## src/rtl/core_pkg.sv

```systemverilog
// Shared core definitions: ALU class encodings, datapath defaults and the
// decoded control bundle carried from decode into execute.
package core_pkg;

  localparam int unsigned XLEN_DEFAULT       = 32;
  localparam int unsigned REG_ADDR_W_DEFAULT = 5;

  localparam logic [2:0] ALU_LDST   = 3'b000;
  localparam logic [2:0] ALU_BRANCH = 3'b001;
  localparam logic [2:0] ALU_OP     = 3'b010;
  localparam logic [2:0] ALU_JUMP   = 3'b011;
  localparam logic [2:0] ALU_AMO    = 3'b100;
  localparam logic [2:0] ALU_OPIMM  = 3'b110;
  localparam logic [2:0] ALU_NOP    = 3'b111;

  typedef struct packed {
    logic       branch;
    logic       memRead;
    logic       memToReg;
    logic [2:0] aluOp;
    logic       memWrite;
    logic       aluSrc;
    logic       regWrite;
  } ctrl_t;

  localparam ctrl_t CTRL_BUBBLE = '{
    branch:   1'b0,
    memRead:  1'b0,
    memToReg: 1'b0,
    aluOp:    ALU_NOP,
    memWrite: 1'b0,
    aluSrc:   1'b0,
    regWrite: 1'b0
  };

endpackage

```

## src/rtl/id_ex_stage_if.sv

```systemverilog
// Decode/execute boundary bundle: decoder fields in, registered execute fields out,
// plus the execute-side hold/flush controls and the decode stall back-pressure.
interface id_ex_stage_if #(
  parameter int unsigned XLEN       = core_pkg::XLEN_DEFAULT,
  parameter int unsigned REG_ADDR_W = core_pkg::REG_ADDR_W_DEFAULT
);

  logic                  idValid;
  logic                  idBranch;
  logic                  idMemRead;
  logic                  idMemToReg;
  logic                  idMemWrite;
  logic                  idAluSrc;
  logic                  idRegWrite;
  logic [2:0]            idAluOp;
  logic [2:0]            idFunct3;
  logic [6:0]            idFunct7;
  logic [REG_ADDR_W-1:0] idRs1;
  logic [REG_ADDR_W-1:0] idRs2;
  logic [REG_ADDR_W-1:0] idRd;
  logic                  idUsesRs1;
  logic                  idUsesRs2;
  logic [XLEN-1:0]       idRs1Data;
  logic [XLEN-1:0]       idRs2Data;
  logic [XLEN-1:0]       idImm;
  logic [XLEN-1:0]       idPc;

  logic                  exHold;
  logic                  flush;
  logic                  idStall;

  logic                  exValid;
  logic                  exBranch;
  logic                  exMemRead;
  logic                  exMemToReg;
  logic                  exMemWrite;
  logic                  exAluSrc;
  logic                  exRegWrite;
  logic [2:0]            exAluOp;
  logic [2:0]            exFunct3;
  logic [6:0]            exFunct7;
  logic [REG_ADDR_W-1:0] exRs1;
  logic [REG_ADDR_W-1:0] exRs2;
  logic [REG_ADDR_W-1:0] exRd;
  logic [XLEN-1:0]       exRs1Data;
  logic [XLEN-1:0]       exRs2Data;
  logic [XLEN-1:0]       exImm;
  logic [XLEN-1:0]       exPc;

  // Decode side: drives the instruction fields and pipeline controls.
  modport master (
    output idValid, idBranch, idMemRead, idMemToReg, idMemWrite, idAluSrc, idRegWrite,
    output idAluOp, idFunct3, idFunct7, idRs1, idRs2, idRd, idUsesRs1, idUsesRs2,
    output idRs1Data, idRs2Data, idImm, idPc, exHold, flush,
    input  idStall,
    input  exValid, exBranch, exMemRead, exMemToReg, exMemWrite, exAluSrc, exRegWrite,
    input  exAluOp, exFunct3, exFunct7, exRs1, exRs2, exRd,
    input  exRs1Data, exRs2Data, exImm, exPc
  );

  // Pipeline register side.
  modport slave (
    input  idValid, idBranch, idMemRead, idMemToReg, idMemWrite, idAluSrc, idRegWrite,
    input  idAluOp, idFunct3, idFunct7, idRs1, idRs2, idRd, idUsesRs1, idUsesRs2,
    input  idRs1Data, idRs2Data, idImm, idPc, exHold, flush,
    output idStall,
    output exValid, exBranch, exMemRead, exMemToReg, exMemWrite, exAluSrc, exRegWrite,
    output exAluOp, exFunct3, exFunct7, exRs1, exRs2, exRd,
    output exRs1Data, exRs2Data, exImm, exPc
  );

endinterface

```

## src/rtl/load_use_detect.sv

```systemverilog
// Combinational load-use hazard check between the decode slot and a load sitting in EX.
// Kept standalone so a forwarding unit can reuse the same equation.
module load_use_detect #(
  parameter int unsigned REG_ADDR_W = core_pkg::REG_ADDR_W_DEFAULT
) (
  input  logic                  idValid,
  input  logic                  idUsesRs1,
  input  logic                  idUsesRs2,
  input  logic [REG_ADDR_W-1:0] idRs1,
  input  logic [REG_ADDR_W-1:0] idRs2,
  input  logic                  exValid,
  input  logic                  exMemRead,
  input  logic [REG_ADDR_W-1:0] exRd,
  output logic                  hazard
);

  logic rs1_match;
  logic rs2_match;

  assign rs1_match = idUsesRs1 && (idRs1 == exRd);
  assign rs2_match = idUsesRs2 && (idRs2 == exRd);

  // x0 is hard-wired zero, so a load targeting it never produces a value to wait for.
  assign hazard = idValid && exValid && exMemRead && (exRd != '0) && (rs1_match || rs2_match);

endmodule

```

## src/rtl/id_ex_stage.sv

```systemverilog
// Decode-to-execute pipeline register: holds on execute back-pressure, inserts bubbles
// on flush or load-use hazard, and counts inserted bubbles with a saturating counter.
module id_ex_stage
  import core_pkg::*;
#(
  parameter int unsigned XLEN       = XLEN_DEFAULT,
  parameter int unsigned REG_ADDR_W = REG_ADDR_W_DEFAULT,
  parameter int unsigned CNT_W      = 16
) (
  input  logic             clk,
  input  logic             rst_n,
  id_ex_stage_if.slave     bus,
  output logic [CNT_W-1:0] bubbleCount
);

  typedef struct packed {
    logic                  valid;
    ctrl_t                 ctrl;
    logic [2:0]            funct3;
    logic [6:0]            funct7;
    logic [REG_ADDR_W-1:0] rs1;
    logic [REG_ADDR_W-1:0] rs2;
    logic [REG_ADDR_W-1:0] rd;
    logic [XLEN-1:0]       rs1_data;
    logic [XLEN-1:0]       rs2_data;
    logic [XLEN-1:0]       imm;
    logic [XLEN-1:0]       pc;
  } ex_state_t;

  // A bubble is exactly the reset image: nothing valid, ALU class NOP, all fields zero.
  function automatic ex_state_t bubble_state();
    ex_state_t s;
    s      = '0;
    s.ctrl = CTRL_BUBBLE;
    return s;
  endfunction

  ex_state_t        state_q, state_d;
  ex_state_t        id_state;
  logic [CNT_W-1:0] cnt_q, cnt_d;
  logic             hazard;
  logic             bubble_ins;

  load_use_detect #(
    .REG_ADDR_W (REG_ADDR_W)
  ) u_load_use_detect (
    .idValid   (bus.idValid),
    .idUsesRs1 (bus.idUsesRs1),
    .idUsesRs2 (bus.idUsesRs2),
    .idRs1     (bus.idRs1),
    .idRs2     (bus.idRs2),
    .exValid   (state_q.valid),
    .exMemRead (state_q.ctrl.memRead),
    .exRd      (state_q.rd),
    .hazard    (hazard)
  );

  always_comb begin
    id_state               = bubble_state();
    id_state.valid         = 1'b1;
    id_state.ctrl.branch   = bus.idBranch;
    id_state.ctrl.memRead  = bus.idMemRead;
    id_state.ctrl.memToReg = bus.idMemToReg;
    id_state.ctrl.aluOp    = bus.idAluOp;
    id_state.ctrl.memWrite = bus.idMemWrite;
    id_state.ctrl.aluSrc   = bus.idAluSrc;
    id_state.ctrl.regWrite = bus.idRegWrite;
    id_state.funct3        = bus.idFunct3;
    id_state.funct7        = bus.idFunct7;
    id_state.rs1           = bus.idRs1;
    id_state.rs2           = bus.idRs2;
    id_state.rd            = bus.idRd;
    id_state.rs1_data      = bus.idRs1Data;
    id_state.rs2_data      = bus.idRs2Data;
    id_state.imm           = bus.idImm;
    id_state.pc            = bus.idPc;
  end

  // Flush outranks hold: the killed instruction must leave EX even while EX is stalled.
  always_comb begin
    state_d    = state_q;
    bubble_ins = 1'b0;
    if (bus.flush) begin
      state_d    = bubble_state();
      bubble_ins = 1'b1;
    end else if (bus.exHold) begin
      state_d = state_q;
    end else if (hazard) begin
      state_d    = bubble_state();
      bubble_ins = 1'b1;
    end else if (bus.idValid) begin
      state_d = id_state;
    end else begin
      state_d = bubble_state();
    end
  end

  always_comb begin
    cnt_d = cnt_q;
    if (bubble_ins && (cnt_q != {CNT_W{1'b1}})) begin
      cnt_d = cnt_q + 1'b1;
    end
  end

  always_ff @(posedge clk or negedge rst_n) begin
    if (!rst_n) begin
      state_q <= bubble_state();
      cnt_q   <= '0;
    end else begin
      state_q <= state_d;
      cnt_q   <= cnt_d;
    end
  end

  assign bus.idStall    = !bus.flush && (bus.exHold || hazard);

  assign bus.exValid    = state_q.valid;
  assign bus.exBranch   = state_q.ctrl.branch;
  assign bus.exMemRead  = state_q.ctrl.memRead;
  assign bus.exMemToReg = state_q.ctrl.memToReg;
  assign bus.exMemWrite = state_q.ctrl.memWrite;
  assign bus.exAluSrc   = state_q.ctrl.aluSrc;
  assign bus.exRegWrite = state_q.ctrl.regWrite;
  assign bus.exAluOp    = state_q.ctrl.aluOp;
  assign bus.exFunct3   = state_q.funct3;
  assign bus.exFunct7   = state_q.funct7;
  assign bus.exRs1      = state_q.rs1;
  assign bus.exRs2      = state_q.rs2;
  assign bus.exRd       = state_q.rd;
  assign bus.exRs1Data  = state_q.rs1_data;
  assign bus.exRs2Data  = state_q.rs2_data;
  assign bus.exImm      = state_q.imm;
  assign bus.exPc       = state_q.pc;

  assign bubbleCount    = cnt_q;

endmodule

```

## src/flat_wrapper.sv

```systemverilog
// flat-port wrapper written by rule: the top's interface ports become plain ports
module id_ex_stage_flat import core_pkg::*;
#(
  parameter int unsigned XLEN       = XLEN_DEFAULT,
  parameter int unsigned REG_ADDR_W = REG_ADDR_W_DEFAULT,
  parameter int unsigned CNT_W      = 16
)
  (clk, rst_n, bubbleCount, bus_idValid, bus_idBranch, bus_idMemRead, bus_idMemToReg, bus_idMemWrite, bus_idAluSrc, bus_idRegWrite, bus_idAluOp, bus_idFunct3, bus_idFunct7, bus_idRs1, bus_idRs2, bus_idRd, bus_idUsesRs1, bus_idUsesRs2, bus_idRs1Data, bus_idRs2Data, bus_idImm, bus_idPc, bus_exHold, bus_flush, bus_idStall, bus_exValid, bus_exBranch, bus_exMemRead, bus_exMemToReg, bus_exMemWrite, bus_exAluSrc, bus_exRegWrite, bus_exAluOp, bus_exFunct3, bus_exFunct7, bus_exRs1, bus_exRs2, bus_exRd, bus_exRs1Data, bus_exRs2Data, bus_exImm, bus_exPc);
  id_ex_stage_if #(.XLEN(XLEN), .REG_ADDR_W(REG_ADDR_W)) bus_i ();
  input  logic clk;
  input  logic rst_n;
  output logic [CNT_W-1:0] bubbleCount;
  input wire logic [$bits(bus_i.idValid)-1:0] bus_idValid;
  input wire logic [$bits(bus_i.idBranch)-1:0] bus_idBranch;
  input wire logic [$bits(bus_i.idMemRead)-1:0] bus_idMemRead;
  input wire logic [$bits(bus_i.idMemToReg)-1:0] bus_idMemToReg;
  input wire logic [$bits(bus_i.idMemWrite)-1:0] bus_idMemWrite;
  input wire logic [$bits(bus_i.idAluSrc)-1:0] bus_idAluSrc;
  input wire logic [$bits(bus_i.idRegWrite)-1:0] bus_idRegWrite;
  input wire logic [$bits(bus_i.idAluOp)-1:0] bus_idAluOp;
  input wire logic [$bits(bus_i.idFunct3)-1:0] bus_idFunct3;
  input wire logic [$bits(bus_i.idFunct7)-1:0] bus_idFunct7;
  input wire logic [$bits(bus_i.idRs1)-1:0] bus_idRs1;
  input wire logic [$bits(bus_i.idRs2)-1:0] bus_idRs2;
  input wire logic [$bits(bus_i.idRd)-1:0] bus_idRd;
  input wire logic [$bits(bus_i.idUsesRs1)-1:0] bus_idUsesRs1;
  input wire logic [$bits(bus_i.idUsesRs2)-1:0] bus_idUsesRs2;
  input wire logic [$bits(bus_i.idRs1Data)-1:0] bus_idRs1Data;
  input wire logic [$bits(bus_i.idRs2Data)-1:0] bus_idRs2Data;
  input wire logic [$bits(bus_i.idImm)-1:0] bus_idImm;
  input wire logic [$bits(bus_i.idPc)-1:0] bus_idPc;
  input wire logic [$bits(bus_i.exHold)-1:0] bus_exHold;
  input wire logic [$bits(bus_i.flush)-1:0] bus_flush;
  output wire logic [$bits(bus_i.idStall)-1:0] bus_idStall;
  output wire logic [$bits(bus_i.exValid)-1:0] bus_exValid;
  output wire logic [$bits(bus_i.exBranch)-1:0] bus_exBranch;
  output wire logic [$bits(bus_i.exMemRead)-1:0] bus_exMemRead;
  output wire logic [$bits(bus_i.exMemToReg)-1:0] bus_exMemToReg;
  output wire logic [$bits(bus_i.exMemWrite)-1:0] bus_exMemWrite;
  output wire logic [$bits(bus_i.exAluSrc)-1:0] bus_exAluSrc;
  output wire logic [$bits(bus_i.exRegWrite)-1:0] bus_exRegWrite;
  output wire logic [$bits(bus_i.exAluOp)-1:0] bus_exAluOp;
  output wire logic [$bits(bus_i.exFunct3)-1:0] bus_exFunct3;
  output wire logic [$bits(bus_i.exFunct7)-1:0] bus_exFunct7;
  output wire logic [$bits(bus_i.exRs1)-1:0] bus_exRs1;
  output wire logic [$bits(bus_i.exRs2)-1:0] bus_exRs2;
  output wire logic [$bits(bus_i.exRd)-1:0] bus_exRd;
  output wire logic [$bits(bus_i.exRs1Data)-1:0] bus_exRs1Data;
  output wire logic [$bits(bus_i.exRs2Data)-1:0] bus_exRs2Data;
  output wire logic [$bits(bus_i.exImm)-1:0] bus_exImm;
  output wire logic [$bits(bus_i.exPc)-1:0] bus_exPc;
  assign bus_i.idValid = bus_idValid;
  assign bus_i.idBranch = bus_idBranch;
  assign bus_i.idMemRead = bus_idMemRead;
  assign bus_i.idMemToReg = bus_idMemToReg;
  assign bus_i.idMemWrite = bus_idMemWrite;
  assign bus_i.idAluSrc = bus_idAluSrc;
  assign bus_i.idRegWrite = bus_idRegWrite;
  assign bus_i.idAluOp = bus_idAluOp;
  assign bus_i.idFunct3 = bus_idFunct3;
  assign bus_i.idFunct7 = bus_idFunct7;
  assign bus_i.idRs1 = bus_idRs1;
  assign bus_i.idRs2 = bus_idRs2;
  assign bus_i.idRd = bus_idRd;
  assign bus_i.idUsesRs1 = bus_idUsesRs1;
  assign bus_i.idUsesRs2 = bus_idUsesRs2;
  assign bus_i.idRs1Data = bus_idRs1Data;
  assign bus_i.idRs2Data = bus_idRs2Data;
  assign bus_i.idImm = bus_idImm;
  assign bus_i.idPc = bus_idPc;
  assign bus_i.exHold = bus_exHold;
  assign bus_i.flush = bus_flush;
  assign bus_idStall = bus_i.idStall;
  assign bus_exValid = bus_i.exValid;
  assign bus_exBranch = bus_i.exBranch;
  assign bus_exMemRead = bus_i.exMemRead;
  assign bus_exMemToReg = bus_i.exMemToReg;
  assign bus_exMemWrite = bus_i.exMemWrite;
  assign bus_exAluSrc = bus_i.exAluSrc;
  assign bus_exRegWrite = bus_i.exRegWrite;
  assign bus_exAluOp = bus_i.exAluOp;
  assign bus_exFunct3 = bus_i.exFunct3;
  assign bus_exFunct7 = bus_i.exFunct7;
  assign bus_exRs1 = bus_i.exRs1;
  assign bus_exRs2 = bus_i.exRs2;
  assign bus_exRd = bus_i.exRd;
  assign bus_exRs1Data = bus_i.exRs1Data;
  assign bus_exRs2Data = bus_i.exRs2Data;
  assign bus_exImm = bus_i.exImm;
  assign bus_exPc = bus_i.exPc;
  id_ex_stage #(.XLEN(XLEN), .REG_ADDR_W(REG_ADDR_W), .CNT_W(CNT_W)) u_core (.clk(clk), .rst_n(rst_n), .bus(bus_i), .bubbleCount(bubbleCount));
endmodule
```

## config.mk

```make
export PLATFORM = ihp-sg13g2
export DESIGN_NAME = id_ex_stage_flat
export DESIGN_NICKNAME = d
export VERILOG_FILES = /design/src/rtl/core_pkg.sv /design/src/rtl/id_ex_stage_if.sv /design/src/rtl/load_use_detect.sv /design/src/rtl/id_ex_stage.sv /design/src/flat_wrapper.sv
export SDC_FILE = /design/constraint.sdc
export NUM_CORES = 1
export LEC_CHECK = 0
export CORE_AREA = 18 18 277 203
export CTS_CLUSTER_SIZE = 5
export DETAILED_ROUTE_END_ITERATION = 7
export DIE_AREA = 0 0 295 221
export DONT_BUFFER_PORTS = 1
export GPL_TIMING_DRIVEN = 0
export SYNTH_ARGS = -nofsm -noshare
export SYNTH_HDL_FRONTEND = slang
export SYNTH_SLANG_ARGS = --single-unit
export TNS_END_PERCENT = 5
```

## constraint.sdc

```tcl
create_clock -name clk -period 3 [get_ports clk]
set_clock_uncertainty 0.2 [all_clocks]
set_input_delay 0.45 -clock clk [delete_from_list [all_inputs] [get_ports clk]]
set_output_delay 0.45 -clock clk [all_outputs]
set_load 0.01 [all_outputs]
```

## ihp-sg13g2_excerpts/config.mk

```make
# Excerpt of ihp-sg13g2/config.mk
# The design's config.mk overrides what is set with ?=.
export DONT_USE_CELLS += \
sg13g2_lgcp_1 \
sg13g2_sighold \
sg13g2_slgcp_1 \
sg13g2_dfrbp_2
export MIN_ROUTING_LAYER    ?= Metal2
export MAX_ROUTING_LAYER    ?= Metal5
```

## ihp-sg13g2_excerpts/tech.lef

```lef
# Excerpt of ihp-sg13g2/lef/sg13g2_tech.lef
LAYER Metal2
  TYPE ROUTING ;
  DIRECTION VERTICAL ;
  PITCH 0.48 ;
  WIDTH 0.20 ;
END Metal2
LAYER Metal3
  TYPE ROUTING ;
  DIRECTION HORIZONTAL ;
  PITCH 0.42 ;
  WIDTH 0.20 ;
END Metal3
LAYER Metal4
  TYPE ROUTING ;
  DIRECTION VERTICAL ;
  PITCH 0.48 ;
  WIDTH 0.20 ;
END Metal4
LAYER Metal5
  TYPE ROUTING ;
  DIRECTION HORIZONTAL ;
  PITCH 0.42 ;
  WIDTH 0.20 ;
END Metal5
# Excerpt of ihp-sg13g2/lef/sg13g2_stdcell.lef
SITE CoreSite
  CLASS CORE ;
  SIZE 0.48 BY 3.78 ;
END CoreSite
```

## ihp-sg13g2_excerpts/setRC.tcl

```tcl
# Excerpt of ihp-sg13g2/setRC.tcl
# kohm/um and pF/um, for estimates until the routed wires are extracted.
set_layer_rc -layer Metal2 -resistance 2.53519E-03 -capacitance 1.69121E-04
set_layer_rc -layer Metal3 -resistance 1.54329E-03 -capacitance 1.82832E-04
set_layer_rc -layer Metal4 -resistance 6.31424E-04 -capacitance 1.66454E-04
set_layer_rc -layer Metal5 -resistance 6.84051E-04 -capacitance 8.57431E-05
set_wire_rc -signal -resistance 2.07259E-03 -capacitance 1.73072E-04
set_wire_rc -clock -resistance 2.48603E-03 -capacitance 1.44812E-04
```

## ihp-sg13g2_excerpts/cells.lib

```liberty
/* Parts of the Liberty data used for synthesis and timing (excerpt, values as in the source).
   Cells: for some kinds of gate, the type with the most total area after synthesis of run 1. Some
   cells of the worst setup path after synthesis of run 1 are included. Delay tables are given for
   some arcs of that path. Where several tables fit an arc's edges, the slowest sets its delay;
   tables that set no delay on this path are left out. Other cells, attributes and tables are
   omitted. */
/* ihp-sg13g2/lib/sg13g2_stdcell_typ_1p20V_25C.lib */
library (sg13g2_stdcell_typ_1p20V_25C) {
  delay_model : table_lookup;
  capacitive_load_unit (1,pf);
  leakage_power_unit : "1pW";
  time_unit : "1ns";
  voltage_unit : "1V";
  input_threshold_pct_fall : 50;
  input_threshold_pct_rise : 50;
  nom_temperature : 25;
  nom_voltage : 1.2;
  output_threshold_pct_fall : 50;
  output_threshold_pct_rise : 50;
  slew_lower_threshold_pct_fall : 20;
  slew_lower_threshold_pct_rise : 20;
  slew_upper_threshold_pct_fall : 80;
  slew_upper_threshold_pct_rise : 80;
  operating_conditions (sg13g2_stdcell_typ_1p20V_25C) {
    process : 1;
    temperature : 25;
    voltage : 1.2;
  }
  lu_table_template (TIMING_DELAY_7x7ds1) {
    variable_1 : input_net_transition;
    variable_2 : total_output_net_capacitance;
  }
  cell (sg13g2_buf_16) {
    area : 45.36;
    cell_leakage_power : 1385.39;
    pin (X) {
      direction : "output";
      function : "A";
      max_capacitance : 4.8;
    }
    pin (A) {
      direction : "input";
      capacitance : 0.0170499;
    }
  }
  cell (sg13g2_dfrbpq_1) {
    area : 48.9888;
    cell_leakage_power : 510.516;
    pin (Q) {
      direction : "output";
      function : "IQ";
      max_capacitance : 0.3;
    }
    pin (CLK) {
      direction : "input";
      capacitance : 0.00276968;
    }
    pin (D) {
      direction : "input";
      capacitance : 0.00141962;
    }
    pin (RESET_B) {
      direction : "input";
      capacitance : 0.00508666;
    }
    ff (IQ,IQN) {
      clear : "RESET_B'";
      clocked_on : "CLK";
      next_state : "D";
    }
  }
  cell (sg13g2_inv_1) {
    area : 5.4432;
    cell_leakage_power : 63.0032;
    pin (Y) {
      direction : "output";
      function : "!(A)";
      max_capacitance : 0.3;
    }
    pin (A) {
      direction : "input";
      capacitance : 0.00286745;
    }
  }
  cell (sg13g2_nand2_1) {
    area : 7.2576;
    cell_leakage_power : 81.2456;
    pin (Y) {
      direction : "output";
      function : "!(A*B)";
      max_capacitance : 0.3;
    }
    pin (A) {
      direction : "input";
      capacitance : 0.00288593;
    }
    pin (B) {
      direction : "input";
      capacitance : 0.00297812;
    }
  }
  cell (sg13g2_nor4_2) {
    area : 21.7728;
    pin (Y) {
      direction : "output";
      function : "!(A+B+C+D)";
      max_capacitance : 0.6;
      timing () {
        related_pin : "A";
        timing_sense : negative_unate;
        timing_type : combinational;
        cell_rise (TIMING_DELAY_7x7ds1) {
          index_1 ("0.0186, 0.0966, 0.174, 0.3294, 0.6408, 1.263, 2.5074");
          index_2 ("0.001, 0.0468, 0.078, 0.1296, 0.216, 0.36, 0.6");
          values ( \
            "0.111204, 0.386114, 0.570494, 0.875226, 1.38517, 2.23498, 3.65122", \
            "0.13666, 0.41212, 0.597162, 0.9026, 1.41326, 2.26325, 3.67965", \
            "0.153314, 0.431654, 0.616906, 0.92241, 1.43355, 2.28362, 3.69974", \
            "0.175937, 0.465974, 0.651832, 0.95763, 1.47227, 2.31937, 3.73643", \
            "0.202236, 0.523651, 0.715443, 1.02435, 1.53574, 2.3867, 3.80406", \
            "0.226634, 0.61119, 0.819002, 1.14323, 1.66535, 2.51877, 3.93516", \
            "0.251214, 0.738489, 0.981652, 1.3404, 1.89618, 2.77534, 4.20275" \
          );
        }
      }
    }
    pin (A) {
      direction : "input";
      capacitance : 0.00575888;
    }
    pin (B) {
      direction : "input";
      capacitance : 0.00571716;
    }
    pin (C) {
      direction : "input";
      capacitance : 0.00567206;
    }
    pin (D) {
      direction : "input";
      capacitance : 0.00553397;
    }
  }
  cell (sg13g2_o21ai_1) {
    area : 9.072;
    cell_leakage_power : 126.64;
    pin (Y) {
      direction : "output";
      function : "!((A1+A2)*B1)";
      max_capacitance : 0.3;
      timing () {
        related_pin : "A1";
        timing_sense : negative_unate;
        timing_type : combinational;
        cell_rise (TIMING_DELAY_7x7ds1) {
          index_1 ("0.0186, 0.0966, 0.174, 0.3294, 0.6408, 1.263, 2.5074");
          index_2 ("0.001, 0.0234, 0.039, 0.0648, 0.108, 0.18, 0.3");
          values ( \
            "0.0668415, 0.223627, 0.330984, 0.508018, 0.804765, 1.29807, 2.12143", \
            "0.0953483, 0.256032, 0.363672, 0.540956, 0.837477, 1.33134, 2.15476", \
            "0.113884, 0.283765, 0.391799, 0.569293, 0.86581, 1.36012, 2.18272", \
            "0.14018, 0.334521, 0.447091, 0.626565, 0.923634, 1.41808, 2.24234", \
            "0.177062, 0.419033, 0.545726, 0.737104, 1.04045, 1.5361, 2.35958", \
            "0.230108, 0.545586, 0.69841, 0.92049, 1.25197, 1.76604, 2.59242", \
            "0.311662, 0.729801, 0.929623, 1.20332, 1.59581, 2.17108, 3.04503" \
          );
        }
      }
    }
    pin (A1) {
      direction : "input";
      capacitance : 0.00337155;
    }
    pin (A2) {
      direction : "input";
      capacitance : 0.0033406;
    }
    pin (B1) {
      direction : "input";
      capacitance : 0.00320963;
    }
  }
  cell (sg13g2_xor2_1) {
    area : 14.5152;
    pin (X) {
      direction : "output";
      function : "(A^B)";
      max_capacitance : 0.3;
      timing () {
        related_pin : "B";
        timing_sense : positive_unate;
        timing_type : combinational;
        when : "!A";
        cell_fall (TIMING_DELAY_7x7ds1) {
          index_1 ("0.0186, 0.0966, 0.174, 0.3294, 0.6408, 1.263, 2.5074");
          index_2 ("0.001, 0.0234, 0.039, 0.0648, 0.108, 0.18, 0.3");
          values ( \
            "0.0809645, 0.141876, 0.177067, 0.234528, 0.330408, 0.490294, 0.756544", \
            "0.112178, 0.174534, 0.210026, 0.267472, 0.363279, 0.522967, 0.78912", \
            "0.133433, 0.197358, 0.233275, 0.290774, 0.386687, 0.546587, 0.812502", \
            "0.163567, 0.230612, 0.266597, 0.324382, 0.420676, 0.5805, 0.846538", \
            "0.203263, 0.277128, 0.313833, 0.37142, 0.467291, 0.6271, 0.893498", \
            "0.253888, 0.337879, 0.376417, 0.43392, 0.530161, 0.689753, 0.955462", \
            "0.313236, 0.417072, 0.460775, 0.52154, 0.618794, 0.779204, 1.04564" \
          );
        }
      }
    }
    pin (A) {
      direction : "input";
      capacitance : 0.00574527;
    }
    pin (B) {
      direction : "input";
      capacitance : 0.00513561;
    }
  }
}
```

# The excerpt's cells in the synthesized netlist of run 1
# synth_cell_usage
cell_type	n	area_um2
dfrbpq_1	179	8769.0
o21ai_1	164	1487.8
nand2_1	165	1197.5
inv_1	166	903.6
buf_16	10	453.6
xor2_1	8	116.1
nor4_2	2	43.5
other types (19)	85	999.7
all cells	779	13970.8

# Worst setup path after synthesis of run 1, arc by arc
# OpenSTA, ideal clock, no wires.
# synth_path_start
kind	in2out
port_arrival_ns	0.4500
# synth_path_arcs
cell_type	pins	edges	input_transition_ns	fanout	load_cap_pF	cell_delay_ns
xor2_1	B to X	fall to fall	0.0000	1	0.0058	0.0866
nor4_2	A to Y	fall to rise	0.0642	1	0.0031	0.1386
a22oi_1	A1 to Y	rise to fall	0.0924	2	0.0066	0.1004
o21ai_1	A1 to Y	fall to rise	0.0747	3	0.0078	0.1359
and2_1	B to X	rise to rise	0.1159	1	0.0100	0.1352
# synth_path_end
arrival_ns	1.0467
required_time_ns	2.3500
slack_ns	1.3033

==> reports/qor.json, run 1 <==
{
  "floorplanning": {
    "dieWidth_um": 295,
    "pin_count": 349,
    "die-area_um2": 65200,
    "floorplan.initialDensity": 0.2976,
    "num_tap_cells": 0,
    "chipHeight_um": 221,
    "fp.coreArea_um2": 46940,
    "row_count": 48
  },
  "critical_path": {
    "cp_max_fo": 8,
    "worstSetupPathType": "reg -> reg",
    "worstSetupEndpointType": "flip-flop",
    "worst-endpoint-arrival_ns": 2.71,
    "cp-start-kind": "flip-flop",
    "required_ns": 3.04
  },
  "routing": {
    "drt_iter0_drc": 438,
    "final_antenna_net_count": 0,
    "remaining_drc_errors": 0,
    "via_count": 6490,
    "via_density": 6.228,
    "drt_pass1_iterations": 5,
    "wire_per_inst_um": 38.89,
    "finalWirelength_um": 40520
  },
  "timing": {
    "period_share": 0.8889,
    "slew_viol_final": 0,
    "slew-limit-headroom": 0.8834,
    "rsz0062_at_grt": "false",
    "worst_slew_pin_slew_ns": 0.2924,
    "max_fanout_violation_count": 1,
    "fin_crit_ns": 2.667,
    "finalHoldViolations": 0,
    "clock.fmax_mhz": 375.0,
    "hold_slack_ns": 0.001701,
    "setup_viol": 0
  },
  "clock_tree": {
    "post_cts_setup_repair_bufs": 0,
    "tritoncts.num_buffers": 49,
    "cell_chosen_for_the_clock_root": "sg13g2_buf_8",
    "clock_latency_ns": 0.38,
    "path_clk_slew_ns": 0.03,
    "cts_tree": "built",
    "clockBufferDepth": 3,
    "clock-sinks": 179,
    "cts_htree_levels": 5
  },
  "global_route": {
    "first_pass_grt_wire_length_um": 56930,
    "grt_antenna_before_repair": 0,
    "number_of_global_route_vias_before_repair": 6551,
    "grt_usage": 0.07894,
    "grt_max_degree": 174,
    "globalRoute.totalOverflow": 0
  },
  "power": {
    "leakagePower_nw": 1948,
    "pwr_density_cell_nw_per_um2": 338.3,
    "irDropWorstVdd_v": 0.003117
  },
  "place": {
    "placement.io_buffers": 0,
    "dp_hpwl_um": 27450,
    "placed_cells_incl_taps": 816,
    "gp_routability_congestion": 0.6042
  },
  "yosys": {
    "synthesis.nets": 948,
    "synth.yosys.seq_area_share": 0.6277,
    "ys_types": 26,
    "synthesis.yosys.warnings": 1,
    "average_footprint_of_a_synthesized_cell_um2": 17.93,
    "synthTopCellsByArea": "sg13g2_dfrbpq_1 (63%), sg13g2_o21ai_1 (11%), sg13g2_nand2_1 (8.6%)",
    "netlist_area_um2": 13970,
    "synth-seq-cells": 179,
    "post-synth-top-area-cell": "sg13g2_dfrbpq_1",
    "synth_top_cell_area_share": 0.6277,
    "netlist_instances": 779
  },
  "layout": {
    "post_layout_utilization_of_the_core": 0.3940,
    "most_frequent_cells_in_the_layout": "sg13g2_inv_1 (179), sg13g2_dfrbpq_1 (179), sg13g2_nand2_1 (165)",
    "antenna-diode-count": 0,
    "design.final.nets": 1200,
    "drive_gt1_frac": 0.07198,
    "syn2layout_area_growth_pct": 32.39,
    "final_cell_count_no_fill": 1042,
    "fillerInstances": 2738
  },
  "outcome": {
    "status": "finished with violations",
    "failed_checks": "max-fanout violations"
  },
  "min_path": {
    "hold_path.class": "in -> async"
  },
  "run": {
    "max-cap-violations": 0
  }
}
[cells by family (layout without fill, tap and decap cells)]
logic type,Yosys count,after routing,share of synthesized area
AOI/OAI and AO/OA,168,168,0.1097
buffers and inverters,206,469,0.1229
muxes,1,1,0.001299
DFF,179,179,0.6277
and+or+nand+nor,202,202,0.1145
xor gates and xnor gates,23,23,0.02390
[area by class of cell]
class                   count  area [um^2]  share of cell area
plain buffers              40        812.9             0.04395
clock buffers              49         1504             0.08132
clock inverters            13        70.76            0.003826
inverters                 166        903.6             0.04885
multi-input cells         394         3485              0.1884
flip-flops and latches    179         8769              0.4741
repair buffers            201         2950              0.1595
[flip-flops by register name, indices dropped and copies added (netlist names), 3 cells and up]
signal and cells:
u_core.bus.exImm 32, u_core.bus.exPc 32, u_core.bus.exRs1Data 32, u_core.bus.exRs2Data 32, u_core.bubbleCount 16, u_core.bus.exFunct7 7, u_core.bus.exRd 5, u_core.bus.exRs1 5
u_core.bus.exRs2 5, u_core.bus.exAluOp 3, u_core.bus.exFunct3 3
[metrics by stage]
stage / setup slack (ns) / area (um^2) / setup TNS (ns) / total power, W
final: 0.3334 / 18500 / 0 / 0.006257
after global routing: 0.1439 / 18500 / 0 / 0.006412
after CTS: 0.09287 / 18450 / 0 / 0.006266
after detailed placement: -0.2526 / 14240 / -9.202 / 0.003714
after global placement: 0.8328 / 13970 / 0 / 0.003692
after floorplan: 1.303 / 13970 / 0 / 0.003623
[path summary, 6_finish.rpt]
check                                                  startpoint                                   end  slack [ns]  cells past startpoint
worst min-delay path                                        rst_n  u_core.bus.exRs2Data[11]$_DFFE_PN0P_       0.002                      0
worst max register to register     u_core.bus.exRd[0]$_DFFE_PN0P_  u_core.bus.exRs2Data[18]$_DFFE_PN0P_        0.33                     12
max in group asynchronous                                   rst_n  u_core.bus.exRs2Data[25]$_DFFE_PN0P_        2.06                      1
worst min register to register  u_core.bus.exAluOp[2]$_DFFE_PN1P_     u_core.bus.exAluOp[2]$_DFFE_PN1P_        0.08                      2
worst max-delay path               u_core.bus.exRd[0]$_DFFE_PN0P_  u_core.bus.exRs2Data[18]$_DFFE_PN0P_        0.33                     12
min in group clk                                     bus_idPc[23]       u_core.bus.exPc[23]$_DFFE_PN0P_        0.02                      2
[metal layers]
metal | vias up | wire length (um) | track usage | part of all wire
Metal5 | - | 55 | 0 | 0.0014
Metal4 | 17 | 1234 | 0.001912 | 0.030
Metal3 | 235 | 19220 | 0.1333 | 0.47
Metal2 | 3175 | 20010 | 0.1857 | 0.49
Metal1 | 3063 | - | - | -
[Yosys cell counts, drive strengths merged]
library cell / number
mux2: 1
a22oi: 1
xnor2: 15
and4: 3
nand2: 165
a21oi: 1
nand4: 5
nand2b: 3
xor2: 8
and2: 6
nor4: 3
buf: 40
nor2b: 2
and3: 3
o21ai: 164
dfrbpq: 179
a21o: 2
inv: 166
nand3: 11
nor2: 1
[report_power, final]
| group | internal, W | switching [W] |
|---|---|---|
| combinational | 0.000202 | 0.000138 |
| sequential | 0.00338 | 0.000105 |
| clock | 0.00160 | 0.000828 |
[worst max-delay path, cell delays in order, from the launching register on]
cell and delay (ns):
sg13g2_dfrbpq_1 0.29, sg13g2_xor2_1 0.15, sg13g2_nor4_2 0.16, sg13g2_a22oi_1 0.15, sg13g2_o21ai_1 0.20, sg13g2_nand2b_2 0.16
sg13g2_buf_16 0.08, sg13g2_buf_2 0.23, sg13g2_buf_16 0.15, sg13g2_buf_2 0.26, sg13g2_buf_16 0.15, sg13g2_buf_1 0.22
sg13g2_o21ai_1 0.13
[repair_timing]
item,CTS,global route
pin swaps,0,0
setup endpoints to repair,48,21
hold endpoints to repair,161,2
hold buffers,161,3
resized for setup,1,1
Note: power is estimated with default switching activity, not from simulation.
==> run 2, diff against run 1 <==
--- a/config.mk
+++ b/config.mk
@@ -11,6 +11,7 @@
 export DIE_AREA = 0 0 295 221
 export DONT_BUFFER_PORTS = 1
 export GPL_TIMING_DRIVEN = 0
+export REMOVE_ABC_BUFFERS = 1
 export SYNTH_ARGS = -nofsm -noshare
 export SYNTH_HDL_FRONTEND = slang
 export SYNTH_SLANG_ARGS = --single-unit
==> run 2 against run 1 <==
The flow finishes with violations (negative hold slack, max-fanout violations). Die area did not move. Fmax up 7.3%. Flip-flop and latch count is the same. Core utilization shrank 1.5 points. Clock-buffer cell count stayed put. Final cell count down 2.1%. Sequential power about the same. Setup slack improved by 0.18 ns. Combinational power fell by 14%. Design area fell by 3.8%. Power fell by 1.2%. Critical endpoint is now u_core.bus.exRs1Data[26]$_DFFE_PN0P_.
==> reports/qor.json, run 2 (synthesized netlist as in run 1, its figures left out) <==
{
  "outcome": {
    "status": "finished with violations",
    "failed_checks": "negative hold slack, max-fanout violations"
  },
  "critical_path": {
    "worst_r2r_startpoint": "u_core.bus.exRd[4]$_DFFE_PN0P_",
    "critical_path.reg2reg.endpoint": "u_core.bus.exRs1Data[26]$_DFFE_PN0P_",
    "worst_r2r_path_depth": 11,
    "cp_max_fo": 8,
    "worstSetupPathType": "reg -> reg",
    "worst-endpoint-arrival_ns": 2.53,
    "worstSetupEndpointType": "flip-flop",
    "cp-start-kind": "flip-flop",
    "worst-r2r-setup-slack_ns": 0.52,
    "required_ns": 3.05
  },
  "clock_tree": {
    "post_cts_setup_repair_bufs": 0,
    "clockBufferDepth": 3,
    "clock-sinks": 179,
    "clock_latency_ns": 0.37,
    "cell_chosen_for_the_clock_root": "sg13g2_buf_8",
    "path_clk_slew_ns": 0.03,
    "tritoncts.num_buffers": 49,
    "cts_resized": 0,
    "cts_tree": "built",
    "cts.hold.buffers_added": 162,
    "cts_htree_levels": 5
  },
  "floorplanning": {
    "floorplan.initialDensity": 0.2976,
    "die-area_um2": 65200,
    "pin_count": 349,
    "dieWidth_um": 295,
    "num_tap_cells": 0,
    "fp.coreArea_um2": 46940,
    "row_count": 48,
    "chipHeight_um": 221
  },
  "place": {
    "dp_hpwl_um": 25170,
    "gp_routability_congestion": 0.6130,
    "placement.io_buffers": 0,
    "placed_cell_area_um2": 13570
  },
  "run": {
    "max-cap-violations": 0
  },
  "global_route": {
    "globalRoute.totalOverflow": 0,
    "grt_usage": 0.07230,
    "number_of_global_route_vias_before_repair": 6401,
    "grt_max_degree": 180,
    "first_pass_grt_wire_length_um": 52770,
    "grt_antenna_before_repair": 0
  },
  "timing": {
    "worst_slew_pin_slew_ns": 0.2873,
    "clock.fmax_mhz": 402.4,
    "fin_crit_ns": 2.485,
    "max_fanout_violation_count": 1,
    "setup_viol": 0,
    "hold_slack_ns": -0.002642,
    "slew-limit-headroom": 0.8854,
    "slew_viol_final": 0,
    "period_share": 0.8283,
    "finalHoldViolations": 2,
    "rsz0062_at_grt": "false"
  },
  "routing": {
    "drt_pass1_iterations": 4,
    "dr_wl_metal3_um": 17050,
    "remaining_drc_errors": 0,
    "via_density": 6.084,
    "metal4WireLength_um": 871,
    "wire_per_inst_um": 36.09,
    "drt_iter0_drc": 281,
    "final_antenna_net_count": 0,
    "via_count": 6206,
    "finalWirelength_um": 36810,
    "metal2_wirelength_um": 18860
  },
  "layout": {
    "fillerInstances": 2775,
    "antenna-diode-count": 0,
    "syn2layout_area_growth_pct": 27.35,
    "design_area_um2": 17790,
    "drive_gt1_frac": 0.05098,
    "most_frequent_cells_in_the_layout": "sg13g2_inv_1 (179), sg13g2_dfrbpq_1 (179), sg13g2_nand2_1 (165)",
    "design.final.nets": 1178
  },
  "power": {
    "pwr_density_cell_nw_per_um2": 347.5,
    "irDropWorstVdd_v": 0.003961,
    "leakagePower_nw": 1977,
    "p_total_w": 0.006183
  },
  "min_path": {
    "hold_path.class": "in -> async"
  }
}
-- run 2: report_power, final --
group          internal [W]  total, W  switching (W)
Sequential          0.00339   0.00349       0.000109
Clock               0.00160   0.00240       0.000799
Combinational      0.000173  0.000293       0.000119
-- run 2: layout make-up --
cell class / instances / area [um^2] / share of cell area
flip-flops and latches: 179 / 8769 / 0.4929
multi-input cells: 394 / 3485 / 0.1959
repair buffers: 219 / 3059 / 0.1719
clock buffers: 49 / 1504 / 0.08454
inverters: 166 / 903.6 / 0.05079
clock inverters: 13 / 70.76 / 0.003977
-- run 2: worst max path at each step --
| stage | endpoint | cells after the start | slack [ns] | start |
|---|---|---|---|---|
| floorplan | u_core.bus.exValid$_DFFE_PN0P_ | 3 | -1.28 | bus_exHold |
| global placement | u_core.bus.exFunct3[1]$_DFFE_PN0P_ | 4 | -3.34 | bus_exHold |
| detailed placement | u_core.bus.exRs2Data[16]$_DFFE_PN0P_ | 11 | 0.33 | bus_idRs1[0] |
| CTS | u_core.bus.exRs2Data[14]$_DFFE_PN0P_ | 11 | 0.48 | u_core.bus.exRd[0]$_DFFE_PN0P_ |
| global route | u_core.bus.exRs1Data[26]$_DFFE_PN0P_ | 11 | 0.28 | u_core.bus.exRd[0]$_DFFE_PN0P_ |
| finish | u_core.bus.exRs1Data[26]$_DFFE_PN0P_ | 11 | 0.52 | u_core.bus.exRd[4]$_DFFE_PN0P_ |
-- run 2: layer usage --
layer | up-vias | share of wire | track usage
Metal5 | - | 0.00065 | 0
Metal4 | 11 | 0.024 | 0.002110
Metal3 | 156 | 0.46 | 0.1197
Metal2 | 3032 | 0.51 | 0.1726
Metal1 | 3007 | - | -
-- run 2: worst max-delay path: stages, from the launching register on --
cell             delay, ns
sg13g2_dfrbpq_1       0.27
sg13g2_xor2_1         0.13
sg13g2_nor4_2         0.17
sg13g2_a22oi_1        0.12
sg13g2_o21ai_1        0.17
sg13g2_nand2b_2       0.13
sg13g2_buf_1          0.18
sg13g2_buf_1          0.21
sg13g2_buf_1          0.22
sg13g2_buf_1          0.22
sg13g2_buf_1          0.22
sg13g2_o21ai_1        0.10
-- run 2: stage by stage --
| step | cells | TNS, ns | hold slack [ns] | utilization | setup WS, ns |
|---|---|---|---|---|---|
| 2_1_floorplan | 739 | -195.12 | 0.06252 | - | -1.278 |
| 3_3_place_gp | 739 | -532.15 | 0.07215 | 0.2803 | -3.336 |
| 3_5_place_dp | 796 | 0 | 0.08130 | 0.2891 | 0.3281 |
| 4_1_cts | 1020 | 0 | 0.02803 | 0.3790 | 0.4823 |
| 5_1_grt | 1020 | 0 | 0.001407 | 0.3790 | 0.2777 |
| 6_report | 1020 | 0 | -0.002642 | 0.3790 | 0.5152 |
